==> src/rtl/multi_clock_divider_if.sv <==
// Divisor-update handshake between a configuration source and multi_clock_divider.
interface multi_clock_divider_if #(
   parameter int NUM_CH = 4,
   parameter int CNT_W  = 17
);
   localparam int CH_W = (NUM_CH > 1) ? $clog2(NUM_CH) : 1;

   logic             cfg_valid;
   logic [CH_W-1:0]  cfg_ch;
   logic [CNT_W-1:0] cfg_div;
   logic             cfg_ready;

   modport master (output cfg_valid, output cfg_ch, output cfg_div, input cfg_ready);
   modport slave  (input cfg_valid, input cfg_ch, input cfg_div, output cfg_ready);
endinterface

==> src/rtl/multi_clock_divider.sv <==
// Multi-channel clock divider: per-channel 50% square wave plus rising-edge tick,
// with a half-period divisor that is reloaded glitch-free at half-period boundaries.
// Each channel runs a down-counter that reloads with (divisor - 1) and toggles
// clk_out when it reaches zero.
module multi_clock_divider #(
   parameter int NUM_CH      = 4,
   parameter int CNT_W       = 17,
   parameter int DEFAULT_DIV = 50000
) (
   input  logic                 clk_100MHz,
   input  logic                 rst,
   input  logic [NUM_CH-1:0]    ch_en,
   multi_clock_divider_if.slave cfg,
   output logic [NUM_CH-1:0]    clk_out,
   output logic [NUM_CH-1:0]    tick
);
   localparam int               CH_W    = (NUM_CH > 1) ? $clog2(NUM_CH) : 1;
   localparam logic [CNT_W-1:0] ONE     = CNT_W'(1);
   localparam logic [CNT_W-1:0] DIV_RST = CNT_W'(DEFAULT_DIV);
   localparam logic [CNT_W-1:0] CNT_RST = CNT_W'(DEFAULT_DIV - 1);

   logic [CNT_W-1:0]  cnt_q      [NUM_CH];
   logic [CNT_W-1:0]  cnt_d      [NUM_CH];
   logic [CNT_W-1:0]  div_act_q  [NUM_CH];
   logic [CNT_W-1:0]  div_act_d  [NUM_CH];
   logic [CNT_W-1:0]  div_pend_q [NUM_CH];
   logic [CNT_W-1:0]  div_pend_d [NUM_CH];
   logic [CNT_W-1:0]  div_next   [NUM_CH];
   logic [NUM_CH-1:0] pend_q, pend_d;
   logic [NUM_CH-1:0] clk_q, clk_d;
   logic [NUM_CH-1:0] tick_q, tick_d;
   logic              cfg_ready_c;
   logic              accept;
   logic [CNT_W-1:0]  div_in;

   // Ready only for an existing channel that has no update already waiting.
   always_comb begin
      cfg_ready_c = 1'b0;
      for (int i = 0; i < NUM_CH; i++) begin
         if (cfg.cfg_ch == CH_W'(i)) cfg_ready_c = ~pend_q[i];
      end
   end

   assign cfg.cfg_ready = cfg_ready_c;
   assign accept        = cfg.cfg_valid & cfg_ready_c;
   assign div_in        = (cfg.cfg_div == '0) ? ONE : cfg.cfg_div;
   assign clk_out       = clk_q;
   assign tick          = tick_q;

   // Per-channel next state: reload/toggle on terminal count, disable handling, cfg capture.
   always_comb begin
      pend_d = pend_q;
      clk_d  = clk_q;
      tick_d = '0;
      for (int i = 0; i < NUM_CH; i++) begin
         cnt_d[i]      = cnt_q[i];
         div_act_d[i]  = div_act_q[i];
         div_pend_d[i] = div_pend_q[i];
         div_next[i]   = pend_q[i] ? div_pend_q[i] : div_act_q[i];
         if (!ch_en[i]) begin
            cnt_d[i]     = div_next[i] - ONE;
            clk_d[i]     = 1'b0;
            div_act_d[i] = div_next[i];
            pend_d[i]    = 1'b0;
         end else if (cnt_q[i] == '0) begin
            cnt_d[i]     = div_next[i] - ONE;
            clk_d[i]     = ~clk_q[i];
            tick_d[i]    = ~clk_q[i];
            div_act_d[i] = div_next[i];
            pend_d[i]    = 1'b0;
         end else begin
            cnt_d[i] = cnt_q[i] - ONE;
         end
         // A boundary on this same edge already used the old pending state above.
         if (accept && (cfg.cfg_ch == CH_W'(i))) begin
            div_pend_d[i] = div_in;
            pend_d[i]     = 1'b1;
         end
      end
   end

   // State registers with synchronous reset to the default divisor.
   always_ff @(posedge clk_100MHz) begin
      if (rst) begin
         pend_q <= '0;
         clk_q  <= '0;
         tick_q <= '0;
         for (int i = 0; i < NUM_CH; i++) begin
            cnt_q[i]      <= CNT_RST;
            div_act_q[i]  <= DIV_RST;
            div_pend_q[i] <= DIV_RST;
         end
      end else begin
         pend_q <= pend_d;
         clk_q  <= clk_d;
         tick_q <= tick_d;
         for (int i = 0; i < NUM_CH; i++) begin
            cnt_q[i]      <= cnt_d[i];
            div_act_q[i]  <= div_act_d[i];
            div_pend_q[i] <= div_pend_d[i];
         end
      end
   end
endmodule
==> src/flat_wrapper.sv <==
// flat-port wrapper written by rule: the top's interface ports become plain ports
module multi_clock_divider_flat 
#(
   parameter int NUM_CH      = 4,
   parameter int CNT_W       = 17,
   parameter int DEFAULT_DIV = 50000
)
  (clk_100MHz, rst, ch_en, clk_out, tick, cfg_cfg_valid, cfg_cfg_ch, cfg_cfg_div, cfg_cfg_ready);
  multi_clock_divider_if #(.NUM_CH(NUM_CH), .CNT_W(CNT_W)) cfg_i ();
  input  logic clk_100MHz;
  input  logic rst;
  input  logic [NUM_CH-1:0] ch_en;
  output logic [NUM_CH-1:0] clk_out;
  output logic [NUM_CH-1:0] tick;
  input wire logic [$bits(cfg_i.cfg_valid)-1:0] cfg_cfg_valid;
  input wire logic [$bits(cfg_i.cfg_ch)-1:0] cfg_cfg_ch;
  input wire logic [$bits(cfg_i.cfg_div)-1:0] cfg_cfg_div;
  output wire logic [$bits(cfg_i.cfg_ready)-1:0] cfg_cfg_ready;
  assign cfg_i.cfg_valid = cfg_cfg_valid;
  assign cfg_i.cfg_ch = cfg_cfg_ch;
  assign cfg_i.cfg_div = cfg_cfg_div;
  assign cfg_cfg_ready = cfg_i.cfg_ready;
  multi_clock_divider #(.NUM_CH(NUM_CH), .CNT_W(CNT_W), .DEFAULT_DIV(DEFAULT_DIV)) u_core (.clk_100MHz(clk_100MHz), .rst(rst), .ch_en(ch_en), .cfg(cfg_i), .clk_out(clk_out), .tick(tick));
endmodule
==> config.mk <==
export PLATFORM = ihp-sg13g2
export DESIGN_NAME = multi_clock_divider_flat
export DESIGN_NICKNAME = d
export VERILOG_FILES = /design/src/rtl/multi_clock_divider_if.sv /design/src/rtl/multi_clock_divider.sv /design/src/flat_wrapper.sv
export SDC_FILE = /design/constraint.sdc
export NUM_CORES = 1
export LEC_CHECK = 0
export BUFFER_PORTS_ARGS = -buffer_cell sg13g2_buf_2
export CAP_MARGIN = 20
export CORE_AREA = 18 18 212 215
export CTS_CLUSTER_DIAMETER = 200
export DETAILED_ROUTE_END_ITERATION = 6
export DIE_AREA = 0 0 230 233
export HOLD_SLACK_MARGIN = 0.05
export MAX_ROUTING_LAYER = Metal4
export PLACE_DENSITY = 0.76
export RECOVER_POWER = 25
export SLEW_MARGIN = 30
export SYNTH_ARGS = -nofsm -noshare
export SYNTH_HDL_FRONTEND = slang
export SYNTH_SLANG_ARGS = --single-unit
==> constraint.sdc <==
create_clock -name clk_100MHz -period 1.7 [get_ports clk_100MHz]
set_clock_uncertainty 0.05 [all_clocks]
set_input_delay 0.17 -clock clk_100MHz [delete_from_list [all_inputs] [get_ports clk_100MHz]]
set_output_delay 0.17 -clock clk_100MHz [all_outputs]
set_load 0.02 [all_outputs]
==> load_flow_metrics.sql, run 1 <==
INSERT INTO impl_metrics (metric_group, metric, value, unit) VALUES
('place', 'gp_congestion', '0.5994', ''),
('global_route', 'global_route_wire_length_before_repair', '65200', 'um'),
('global_route', 'globalRoute.totalOverflow', '0', ''),
('min_path', 'min_delay_worst_endpoint', 'u_core.div_pend_q[0][58]', ''),
('sta', 'fanout_violations', '0', ''),
('logic_synthesis', 'post_synth_instance_area', '0.02213', 'mm2'),
('sta', 'hold_viol', '0', ''),
('global_route', 'grt_start_max_net_pins', '9', ''),
('sta', 'finalSetupTns', '0', 'ns'),
('sta', 'final.hold.worst_slack', '0.06086', 'ns'),
('setup_path', 'cpLargestDelayFamily', 'buffers and inverters', ''),
('logic_synthesis', 'synth_cells', '1405', ''),
('logic_synthesis', 'synth_seq_cells', '216', ''),
('final_layout', 'diodes', '0', ''),
('setup_path', 'timing.critical_path.fanout_max', '7', ''),
('setup_path', 'crit_path_cell_trace', 'buf_2 -> buf_1 -> nor2b_1 -> a21oi_1 -> nand3_1 -> buf_1 -> nor3_1 -> xnor2_1 -> a22oi_1', ''),
('floorplan', 'fp-row-count', '51', ''),
('setup_path', 'worst_ep_required_time', '1.82', 'ns'),
('pwr', 'largest_vdd_supply_drop', '0.007126', 'V'),
('logic_synthesis', 'area_share_of_the_leading_cell_type_in_the_synthesized_netlist', '0.4782', ''),
('clock_network', 'cts-root-buf', 'buf_8', ''),
('setup_path', 'worstSetupEndpointType', 'flop', ''),
('clock_network', 'clock_latency', '0.30', 'ns'),
('clock_network', 'clk_transition_reported_paths', '0.03', 'ns'),
('min_path', 'worst_min_delay_path_category', 'primary input to flop', ''),
('setup_path', 'timing.critical_path.from_type', 'flop', ''),
('logic_synthesis', 'synthesis.yosys.warnings', '1', ''),
('global_route', 'antenna_found_initial', '0', ''),
('route', 'drt_pass1_iterations', '5', ''),
('setup_path', 'cp.buffers_inverters', '3', ''),
('route', 'drcViolationCount', '0', ''),
('pwr', 'power.density_cell_area', '450.5', 'mW/mm2'),
('setup_path', 'worst_path_most_repeated_cell', 'buf_1', ''),
('sta', 'worst_slew_pin_slew', '0.4072', 'ns'),
('global_route', 'grt_usage', '0.1363', ''),
('sta', 'report.final.slew_viol_count', '0', ''),
('clock_network', 'tritoncts', 'built', ''),
('logic_synthesis', 'yosys-top-cells-area', 'dfrbpq_1 48%, nand2_1 7.5%, nor2_1 5.3%, a21oi_1 5.2%, mux2_1 4.9%', ''),
('floorplan', 'core-area', '0.03729', 'mm2'),
('floorplan', 'dieWidth', '230', 'um'),
('pwr', 'leakage', '0.8447', 'uW'),
('floorplan', 'floorplan.die_area', '0.05359', 'mm2'),
('status', 'run_status', 'finished, final reports clean', ''),
('floorplan', 'initial_core_util', '0.5933', ''),
('place', 'detailed_place.area', '0.02417', 'mm2'),
('final_layout', 'non_filler_instance_count_after_layout', '1739', ''),
('setup_path', 'timing.reg2reg.worst_path_depth', '9', ''),
('clock_network', 'clock-sinks', '216', ''),
('logic_synthesis', 'sequential_element_share_of_the_synthesized_area', '0.4782', ''),
('final_layout', 'area_added_between_synthesis_and_finish', '16.61', '%'),
('final_layout', 'postLayoutCellArea', '0.02580', 'mm2'),
('final_layout', 'post_route_cells_drive_above_1_share', '0.05405', ''),
('clock_network', 'num_cts_buffers', '32', ''),
('final_layout', 'nets', '1766', ''),
('logic_synthesis', 'synthesis.area_per_instance', '15.75', 'um2'),
('place', 'numPlacedInstances', '1689', ''),
('setup_path', 'worst_path_largest_cell_delay', '0.23', 'ns'),
('logic_synthesis', 'synth.cells.most_frequent', '229 x nand2_1, 216 x dfrbpq_1, 163 x nor2_1, 127 x a21oi_1, 79 x nand3_1', ''),
('floorplan', 'io-pin-count', '35', ''),
('floorplan', 'tap_cells', '0', ''),
('logic_synthesis', 'synth_most_common_cell', 'nand2_1', ''),
('clock_network', 'htreeDepth', '2', ''),
('global_route', 'number_of_global_route_vias_before_repair', '10370', ''),
('place', 'dp_hpwl', '30610', 'um'),
('sta', 'clock.fmax', '619.6', 'MHz'),
('floorplan', 'die_h', '233', 'um'),
('sta', 'final_critical_path_required_period', '1.614', 'ns'),
('route', 'final_antenna_net_count', '0', ''),
('logic_synthesis', 'synth_area_leader_cell', 'dfrbpq_1', ''),
('route', 'route.vias.total', '10120', ''),
('setup_path', 'worst_ep_arrival_time', '1.73', 'ns');
layer usage:
layer / vias up / GRT usage / wire length, um
Metal2: 4481 / 0.2501 / 22010
Metal3: 242 / 0.1516 / 16390
Metal5: - / - / 0
Metal4: 0 / 0.003433 / 1514
Metal1: 5397 / - / -
layout by cell type (no fill, tap or decap), types with 2 or more instances in the layout:
master         instances
mux2_1                60
nand2b_1              14
or2_1                  9
nor3_2                 3
and3_1                10
a21o_1                15
nand2_1              229
dlygate4sd3_1         12
buf_2                 35
a221oi_1               4
a21oi_1              127
buf_4                  2
nand3b_1               6
nor2b_1               27
or3_1                 10
nor2_2                 2
inv_1                 12
o21ai_1               67
nor4_1                21
tiehi                216
xor2_1                29
nand2_2                2
nand3_1               79
nor4_2                 8
or4_1                  6
dfrbpq_1             215
buf_1                140
and2_1                11
nor3_1                72
buf_8                 11
nor2_1               163
nand4_1                9
a22oi_1               12
buf_16                28
xnor2_1               68
sequential cells by signal, indices dropped and copies added (netlist names):
name and flops:
u_core.clk_out 4, u_core.div_pend_q 68, u_core.pend_q 4, u_core.tick 4, u_core.cnt_q 68, u_core.div_act_q 68
worst max-delay path by stage:
| stage | from | end | slack, ns | cells past startpoint |
|---|---|---|---|---|
| global route | u_core.pend_q[1] | u_core.cnt_q[1][15] | -0.005 | 9 |
| detailed placement | u_core.pend_q[1] | u_core.cnt_q[1][16] | 0.06 | 8 |
| floorplan | u_core.pend_q[3] | u_core.cnt_q[3][16] | 0.23 | 9 |
| global placement | u_core.pend_q[3] | u_core.cnt_q[3][16] | 0.14 | 7 |
| finish | u_core.pend_q[1] | u_core.cnt_q[1][15] | 0.09 | 9 |
| CTS | u_core.pend_q[1] | u_core.cnt_q[1][16] | 0.04 | 8 |
cell families (layout without fill, tap and decap cells):
logic type / Yosys count / count (layout) / share of synthesized area
XOR/XNOR: 97 / 97 / 0.06363
multiplexers: 61 / 61 / 0.05092
AND/OR/NAND/NOR: 684 / 684 / 0.2618
flip-flops: 216 / 216 / 0.4782
other: 1 / 216 / 0.0003280
AO/OA/AOI/OAI: 225 / 225 / 0.09666
buffers and inverters: 121 / 240 / 0.04838
tightest hold or removal path: stages:
cell     delay (ns)
buf_2          0.11
nand2_1        0.05
a21oi_1        0.05
per-stage QoR:
| step | util | setup WS, ns |
|---|---|---|
| 2_1_floorplan | - | 0.2335 |
| 3_3_place_gp | 0.6478 | 0.1370 |
| 3_5_place_dp | 0.6482 | 0.05846 |
| 4_1_cts | 0.6907 | 0.04325 |
| 5_1_grt | 0.6919 | -0.005478 |
| 6_report | 0.6919 | 0.08617 |
power by group:
| part | internal, uW | switching (uW) | total (uW) |
|---|---|---|---|
| Clock | 2590 | 1440 | 4030 |
| Combinational | 261 | 412 | 673 |
| Sequential | 6830 | 91.9 | 6920 |
final cells by class:
| type | count | area, um2 |
|---|---|---|
| inverter | 12 | 65.32 |
| tie | 216 | 1568 |
| clock buffer | 33 | 1388 |
| fill | 1845 | 11490 |
| multi-input combinational | 1067 | 10500 |
| sequential | 216 | 10580 |
| timing repair buffer | 195 | 1700 |
repair_timing:
item	CTS	global route
setup buffers	0	5
hold buffers	12	0
gates resized for setup	0	6
endpoints found under the hold margin	30	0
endpoints found under the setup margin	0	13
(Power assumes the default switching activity.)
==> run 2: changes to the inputs <==
Settings changed: CORE_AREA 18 18 212 215 to 18 18 218 221, DIE_AREA 0 0 230 233 to 0 0 236 239, PLACE_DENSITY 0.76 to 0.75.
Clock period 1.7 ns to 1.4 ns, I/O delays scaled along.
==> run 2 against run 1 <==
  * The flow now finishes with violations (setup timing)
  * Combinational power increased by 60%
  * Non-clock buffer count increased by 144
  * Clock power increased by 22%
  * Die area increased by 5.3%
  * Fmax increased by 4.9%
  * Total power increased by 24%
  * Routed wire length increased by 9.7%
  * Flip-flop and latch count unchanged
  * Via count increased by 7.4%
  * Critical path depth decreased by 1
  * Setup slack got worse by 0.22 ns
==> load_flow_metrics.sql, run 2 (same netlist as run 1, synthesis figures left out) <==
INSERT INTO impl_metrics (metric_group, metric, value, unit) VALUES
('pwr', 'leakage', '0.9104', 'uW'),
('sta', 'fanout_violations', '0', ''),
('sta', 'clock.fmax', '649.8', 'MHz'),
('sta', 'report.final.slew_viol_count', '0', ''),
('pwr', 'largest_vdd_supply_drop', '0.01627', 'V'),
('setup_path', 'r2r-end', 'u_core.div_act_q[3][6]', ''),
('min_path', 'hold-path-cell-count', '3', ''),
('clock_network', 'cts-root-buf', 'buf_8', ''),
('pwr', 'power.combinational.fraction', '0.075', ''),
('clock_network', 'clock_latency', '0.30', 'ns'),
('setup_path', 'worst_ep_required_time', '1.51', 'ns'),
('route', 'final_antenna_net_count', '0', ''),
('min_path', 'worstHoldStart', 'cfg_cfg_div[9]', ''),
('pwr', 'power_frac_clock', '0.341', ''),
('clock_network', 'clock-sinks', '216', ''),
('place', 'detailed_place.area', '0.02517', 'mm2'),
('floorplan', 'io-pin-count', '35', ''),
('global_route', 'grt_start_max_net_pins', '9', ''),
('route', 'route.vias.total', '10870', ''),
('setup_path', 'r2r_slack', '-0.14', 'ns'),
('place', 'place.port_buffers', '34', ''),
('setup_path', 'timing.reg2reg.worst_path_depth', '8', ''),
('status', 'run_status', 'finished with violations', ''),
('status', 'violated_checks', 'setup timing', ''),
('floorplan', 'floorplan.die_area', '0.05640', 'mm2'),
('setup_path', 'worstSetupEndpointType', 'flop', ''),
('sta', 'final_critical_path_required_period', '1.539', 'ns'),
('route', 'drcViolationCount', '0', ''),
('route', 'wire_per_inst', '23.25', 'um'),
('clock_network', 'max-clock-path-buffers', '3', ''),
('floorplan', 'tap_cells', '0', ''),
('clock_network', 'htreeDepth', '2', ''),
('sta', 'relSlewSlack', '0.8900', ''),
('clock_network', 'tritoncts', 'built', ''),
('sta', 'rsz_0062_raised_after_global_routing', 'true', ''),
('route', 'vias_per_cell', '5.773', ''),
('pwr', 'seq_power_share', '0.584', ''),
('final_layout', 'nets', '1910', ''),
('setup_path', 'crit_path_class', 'flop to flop', ''),
('place', 'place_worst_setup_slack', '-0.04850', 'ns'),
('final_layout', 'postLayoutCellArea', '0.02857', 'mm2'),
('place', 'dp_hpwl', '31880', 'um'),
('floorplan', 'core-area', '0.04000', 'mm2'),
('sta', 'hold_viol', '0', ''),
('setup_path', 'timing.critical_path.from_type', 'flop', ''),
('sta', 'setup_viol', '45', ''),
('place', 'gp_congestion', '0.5769', ''),
('floorplan', 'dieWidth', '236', 'um'),
('final_layout', 'area_added_between_synthesis_and_finish', '29.12', '%'),
('global_route', 'grt_usage', '0.1308', ''),
('setup_path', 'timing.critical_path.fanout_max', '6', ''),
('pwr', 'power.density_cell_area', '503.4', 'mW/mm2'),
('final_layout', 'fillers', '1819', ''),
('route', 'routed_wirelength', '43780', 'um'),
('final_layout', 'post_route_cells_drive_above_1_share', '0.1636', ''),
('floorplan', 'initial_core_util', '0.5531', ''),
('sta', 'worst_slew_pin_slew', '0.2758', 'ns'),
('route', 'drt_pass1_iterations', '4', ''),
('floorplan', 'fp-row-count', '53', ''),
('global_route', 'global_route_wire_length_before_repair', '66040', 'um'),
('floorplan', 'die_h', '239', 'um'),
('min_path', 'worst_min_delay_path_category', 'primary input to flop', ''),
('sta', 'final.period_utilization', '1.099', ''),
('final_layout', 'multi_input_comb_area', '0.01113', 'mm2'),
('pwr', 'total_switching_power', '2446', 'uW'),
('final_layout', 'layout.area.seq', '0.01060', 'mm2'),
('global_route', 'number_of_global_route_vias_before_repair', '10660', ''),
('setup_path', 'critical_path.reg2reg.startpoint', 'u_core.cnt_q[3][9]', ''),
('route', 'detailedRoute.firstIterationViolations', '761', ''),
('setup_path', 'worst_ep_arrival_time', '1.65', 'ns'),
('final_layout', 'layout.cells.most_common_list', '216 x tiehi, 206 x dfrbpq_1, 204 x nand2_1, 194 x buf_1, 127 x nor2_1', ''),
('min_path', 'min_delay_worst_endpoint', 'u_core.div_pend_q[0][26]', ''),
('global_route', 'globalRoute.totalOverflow', '0', ''),
('global_route', 'antenna_found_initial', '0', ''),
('job', 'max-cap-violations', '0', ''),
('sta', 'final_critical_path_setup_slack', '-0.1388', 'ns'),
('final_layout', 'commonest_non_fill_non_tap_cell_in_the_layout', 'tiehi', ''),
('pwr', 'intPower', '11940', 'uW'),
('final_layout', 'largest_registers', 'u_core.cnt_q (68), u_core.div_act_q (68), u_core.div_pend_q (68)', ''),
('final_layout', 'diodes', '0', ''),
('clock_network', 'clk_transition_reported_paths', '0.03', 'ns'),
('pwr', 'power_switching_share', '0.1701', ''),
('clock_network', 'num_cts_buffers', '32', '');
run 2: cell count changes in the layout (fill, tap and decap cells not counted), moves of 25 or more:
cell	before	now
buf_1	140	194
buf_2	35	63
buf_8	11	48
nand2_1	229	204
nand2_2	2	27
nor2_1	163	127
nor2_2	2	38
run 2: repair_timing:
action / 4_1_cts / 5_1_grt
pin swaps: 11 / 96
setup buffers: 12 / 43
endpoints found under the setup margin: 58 / 134
endpoints found under the hold margin: 61 / 0
hold buffers: 20 / 0
resized for setup: 25 / 196
run 2: cell type report:
cell class | instances | area share
multi-input cells | 1067 | 0.3897
flip-flops and latches | 216 | 0.3710
repair buffers | 339 | 0.1334
tie cells | 216 | 0.05487
clock buffers | 33 | 0.04858
inverters | 12 | 0.002350
run 2: critical path, cell delays in order (launching register included):
cell	delay, ns
dfrbpq_1	0.22
nor3_1	0.17
nand4_1	0.24
or3_1	0.25
buf_1	0.10
a21o_1	0.14
buf_8	0.10
nand2_2	0.04
nand3_1	0.09
run 2: per-layer routing:
layer	track usage	routed length (um)
Metal5	-	0
Metal4	0.001210	1586
Metal3	0.1425	17130
Metal2	0.2460	25060
run 2: through the flow:
stage	hold slack (ns)	utilization	power [uW]	std cells	setup TNS [ns]
3_5_place_dp	0.2288	0.6293	9322	1779	-0.3869
5_1_grt	0.06650	0.7142	14740	1883	-9.889
6_report	0.07138	0.7142	14380	1883	-3.029
2_1_floorplan	0.1868	-	9011	1620	-0.02405
4_1_cts	0.05185	0.6772	14250	1844	0
3_3_place_gp	0.2219	0.6293	9300	1779	-0.1474
run 2: how the worst max path moves through the flow:
stage                       startpoint                      end  slack, ns
floorplan             u_core.pend_q[3]      u_core.cnt_q[3][11]      -0.01
CTS                 u_core.cnt_q[3][0]      u_core.cnt_q[3][11]      0.001
finish              u_core.cnt_q[3][9]   u_core.div_act_q[3][6]      -0.14
detailed placement    u_core.pend_q[3]      u_core.cnt_q[3][16]      -0.05
global placement    u_core.cnt_q[3][3]  u_core.div_act_q[3][10]      -0.02
global route        u_core.cnt_q[3][9]   u_core.div_act_q[3][6]      -0.22
run 2: power groups by stage:
stage | combinational, uW | clock [uW] | sequential [uW]
5_1_grt | 1190 | 5150 | 8400
3_3_place_gp | 858 | 0 | 8440
3_5_place_dp | 874 | 0 | 8450
4_1_cts | 925 | 4940 | 8380
6_report | 1080 | 4910 | 8390
2_1_floorplan | 589 | 0 | 8420
==> run 3: changes to the inputs <==
Settings changed: ABC_AREA from default to 1, CORE_AREA 18 18 218 221 to 18 18 214 217, DIE_AREA 0 0 236 239 to 0 0 232 235.
==> run 3 against run 2 <==
  * The flow still finishes with violations (setup timing)
  * Sequential power up 3.1%
  * Utilization grew 7.4 points
  * Die area shrank 3.3%
  * Fmax fell by 27%
  * First-iteration DRC count shrank 4.1%
  * Clock power hardly changed
  * Final cell count rose by 14%
  * Cell area grew 5.9%
  * Total power grew 5.9%
==> load_flow_metrics.sql, run 3 <==
INSERT INTO impl_metrics (metric_group, metric, value, unit) VALUES
('status', 'run_status', 'finished with violations', ''),
('status', 'violated_checks', 'setup timing', ''),
('place', 'gp_congestion', '0.5711', ''),
('logic_synthesis', 'post_synth_instance_area', '0.02123', 'mm2'),
('pwr', 'design_power_total', '15230', 'uW'),
('min_path', 'worst_min_delay_path_category', 'primary input to flop', ''),
('place', 'dp_hpwl', '29660', 'um'),
('final_layout', 'layout.cells.most_common_list', '452 x buf_1, 216 x tiehi, 205 x o21ai_1, 205 x dfrbpq_1, 147 x a21oi_1', ''),
('final_layout', 'final_util', '0.7880', ''),
('clock_network', 'tritoncts', 'built', ''),
('route', 'wl_metal3', '17140', 'um'),
('logic_synthesis', 'area_share_of_the_leading_cell_type_in_the_synthesized_netlist', '0.4984', ''),
('setup_path', 'cpLargestDelayFamily', 'simple AND/OR/NAND/NOR gates', ''),
('logic_synthesis', 'yosys.area_share.xor_xnor', '0.04307', ''),
('setup_path', 'logic_depth_of_the_worst_setup_path_including_buffers', '20', ''),
('route', 'vias_per_cell', '5.484', ''),
('sta', 'final_critical_path_required_period', '2.097', 'ns'),
('route', 'drt_pass1_iterations', '5', ''),
('setup_path', 'cp.buffers_inverters', '4', ''),
('sta', 'final.hold.worst_slack', '0.07181', 'ns'),
('setup_path', 'r2r-end', 'u_core.cnt_q[1][15]', ''),
('clock_network', 'num_cts_buffers', '32', ''),
('floorplan', 'dieWidth', '232', 'um'),
('setup_path', 'crit_end', 'u_core.cnt_q[1][15]', ''),
('setup_path', 'worst_path_largest_cell_delay', '0.19', 'ns'),
('place', 'place.port_buffers', '34', ''),
('clock_network', 'clock-sinks', '216', ''),
('global_route', 'antenna_found_initial', '0', ''),
('final_layout', 'post_route_cells_drive_above_1_share', '0.1861', ''),
('logic_synthesis', 'synthesis.yosys.warnings', '1', ''),
('logic_synthesis', 'yosys-top-cells-area', 'dfrbpq_1 50%, a21oi_1 8.9%, o21ai_1 8.8%, nand2_1 5.0%, inv_1 3.7%', ''),
('pwr', 'leakage', '0.7699', 'uW'),
('sta', 'report.final.slew_viol_count', '0', ''),
('logic_synthesis', 'synth_comb_area_leader', 'compound AO/OA/AOI/OAI gates', ''),
('logic_synthesis', 'area_fraction_in_and_or_nand_and_nor_cells_after_synthesis', '0.1684', ''),
('clock_network', 'clk_transition_reported_paths', '0.03', 'ns'),
('floorplan', 'fp-row-count', '52', ''),
('job', 'max-cap-violations', '0', ''),
('floorplan', 'core-area', '0.03840', 'mm2'),
('route', 'route.vias.total', '11820', ''),
('setup_path', 'worstSetupEndpointType', 'flop', ''),
('final_layout', 'diodes', '0', ''),
('logic_synthesis', 'ys_types', '32', ''),
('logic_synthesis', 'postSynth.topFlopCell', 'dfrbpq_1', ''),
('sta', 'final.period_utilization', '1.498', ''),
('floorplan', 'io-pin-count', '35', ''),
('setup_path', 'timing.critical_path.from_type', 'flop', ''),
('global_route', 'grt_start_max_net_pins', '9', ''),
('setup_path', 'worst_path_most_repeated_cell', 'nor2_2', ''),
('floorplan', 'floorplan.die_area', '0.05452', 'mm2'),
('sta', 'relSlewSlack', '0.8914', ''),
('setup_path', 'crit_path_class', 'flop to flop', ''),
('pwr', 'power.density_cell_area', '503.4', 'mW/mm2'),
('logic_synthesis', 'synth_seq_cells', '216', ''),
('setup_path', 'r2r_slack', '-0.70', 'ns'),
('logic_synthesis', 'sequential_element_share_of_the_synthesized_area', '0.4984', ''),
('final_layout', 'postLayoutCellArea', '0.03026', 'mm2'),
('sta', 'worst_slew_pin_slew', '0.2723', 'ns'),
('global_route', 'grt_usage', '0.1485', ''),
('final_layout', 'commonest_non_fill_non_tap_cell_in_the_layout', 'buf_1', ''),
('floorplan', 'tap_cells', '0', ''),
('sta', 'final_critical_path_setup_slack', '-0.6973', 'ns'),
('sta', 'clock.fmax', '476.8', 'MHz'),
('logic_synthesis', 'synth_cells', '1377', ''),
('global_route', 'global_route_wire_length_before_repair', '71450', 'um'),
('setup_path', 'critical-path-slowest-cell', 'dfrbpq_2', ''),
('route', 'wire_per_inst', '21.70', 'um'),
('sta', 'fanout_violations', '0', ''),
('clock_network', 'cts-root-buf', 'buf_8', ''),
('final_layout', 'nets', '2182', ''),
('setup_path', 'critical_path.reg2reg.startpoint', 'u_core.cnt_q[1][0]', ''),
('setup_path', 'worst_ep_required_time', '1.53', 'ns'),
('floorplan', 'initial_core_util', '0.5529', ''),
('route', 'drcViolationCount', '0', ''),
('logic_synthesis', 'synth.cells.most_frequent', '216 x dfrbpq_1, 209 x a21oi_1, 205 x o21ai_1, 145 x nand2_1, 143 x inv_1', ''),
('final_layout', 'largest_registers', 'u_core.cnt_q (68), u_core.div_act_q (68), u_core.div_pend_q (68)', ''),
('pwr', 'largest_vdd_supply_drop', '0.008028', 'V'),
('setup_path', 'crit_path_cell_trace', 'nor3_2 -> nand2b_2 -> nor2_2 -> buf_2 -> nand2_2 -> nor2_2 -> nand2_2 -> nor2_2 -> nand2_2 -> nor2_2 -> nand3_1 -> buf_4 -> nor3_2 -> buf_2 -> nand2_2 -> nor2_2 -> nor2b_2 -> buf_4 -> o21ai_1 -> nand2_1', ''),
('clock_network', 'htreeDepth', '2', ''),
('sta', 'rsz_0062_raised_after_global_routing', 'true', ''),
('sta', 'hold_viol', '0', ''),
('place', 'detailed_place.area', '0.02577', 'mm2'),
('route', 'wl_metal2', '26740', 'um'),
('logic_synthesis', 'synthesis.area_per_instance', '15.42', 'um2'),
('logic_synthesis', 'synth_area_leader_cell', 'dfrbpq_1', ''),
('setup_path', 'worstSetupStartpoint', 'u_core.cnt_q[1][0]', ''),
('route', 'final_antenna_net_count', '0', ''),
('logic_synthesis', 'synth_compound_area_frac', '0.1969', ''),
('clock_network', 'max-clock-path-buffers', '3', ''),
('clock_network', 'clock_latency', '0.30', 'ns'),
('global_route', 'number_of_global_route_vias_before_repair', '11520', ''),
('logic_synthesis', 'mux_cell_area_share_after_synthesis', '0', ''),
('route', 'detailedRoute.firstIterationViolations', '730', ''),
('floorplan', 'die_h', '235', 'um'),
('route', 'routed_wirelength', '46770', 'um'),
('setup_path', 'timing.critical_path.fanout_max', '6', ''),
('global_route', 'globalRoute.totalOverflow', '0', ''),
('route', 'metal4RoutedLength', '2897', 'um'),
('final_layout', 'area_added_between_synthesis_and_finish', '42.53', '%'),
('sta', 'setup_viol', '159', ''),
('setup_path', 'worst_ep_arrival_time', '2.23', 'ns'),
('setup_path', 'timing.reg2reg.worst_path_depth', '20', ''),
('logic_synthesis', 'synth_most_common_cell', 'dfrbpq_1', '');
-- run 3: layout make-up --
type | instances | area, um2
clock buffers | 33 | 1388
fillers | 1510 | 8141
inverters | 150 | 914.5
multi-input cells | 923 | 9288
flip-flops and latches | 216 | 10600
tie cells | 216 | 1568
repair buffers | 617 | 6499
-- run 3: routing by layer --
layer,GRT usage,vias up,part of all wire
Metal1,-,6054,-
Metal2,0.3001,5304,0.57
Metal5,-,-,0
Metal4,0.004368,0,0.062
Metal3,0.1426,460,0.37
-- run 3: cell families after synthesis --
logic type | after synthesis
other | 1
buffers and inverters | 237
AOI/OAI and AO/OA | 447
DFF | 216
and+or+nand+nor | 413
xor gates and xnor gates | 63
-- run 3: worst min-delay path: stages --
cell and delay, ns:
buf_2 0.11, a21oi_1 0.10, o21ai_1 0.04
-- run 3: stage by stage --
stage          setup TNS (ns)  setup slack [ns]  cells
2_1_floorplan          -63.37           -0.5047   1592
3_3_place_gp           -50.00           -0.4361   1912
3_5_place_dp           -62.81           -0.6065   1912
4_1_cts                -60.55           -0.5399   2140
5_1_grt               -105.60           -0.9127   2155
6_report               -75.75           -0.6973   2155
-- run 3: how the worst min path moves through the flow --
stage | start | end | slack [ns] | cells after the start
2_1_floorplan | ch_en[1] | u_core.clk_out[1] | 0.19 | 2
3_3_place_gp | u_core.clk_out[2] | u_core.tick[2] | 0.22 | 1
3_5_place_dp | u_core.clk_out[2] | u_core.tick[2] | 0.23 | 1
4_1_cts | cfg_cfg_div[6] | u_core.div_pend_q[0][6] | 0.05 | 3
5_1_grt | cfg_cfg_div[4] | u_core.div_pend_q[0][21] | 0.05 | 3
6_report | cfg_cfg_div[6] | u_core.div_pend_q[0][57] | 0.07 | 3
-- run 3: power breakdown --
group	internal [uW]	switching [uW]
clock network	3150	1790
logic	758	889
registers	8520	125
total	12400	2800
-- run 3: what timing repair did --
action / in CTS / in global routing
hold buffers: 5 / 1
hold endpoints to repair: 15 / 1
pin swaps: 42 / 79
gates cloned: 0 / 0
setup endpoints to repair: 178 / 192
setup buffers: 221 / 59
gates resized for setup: 96 / 109
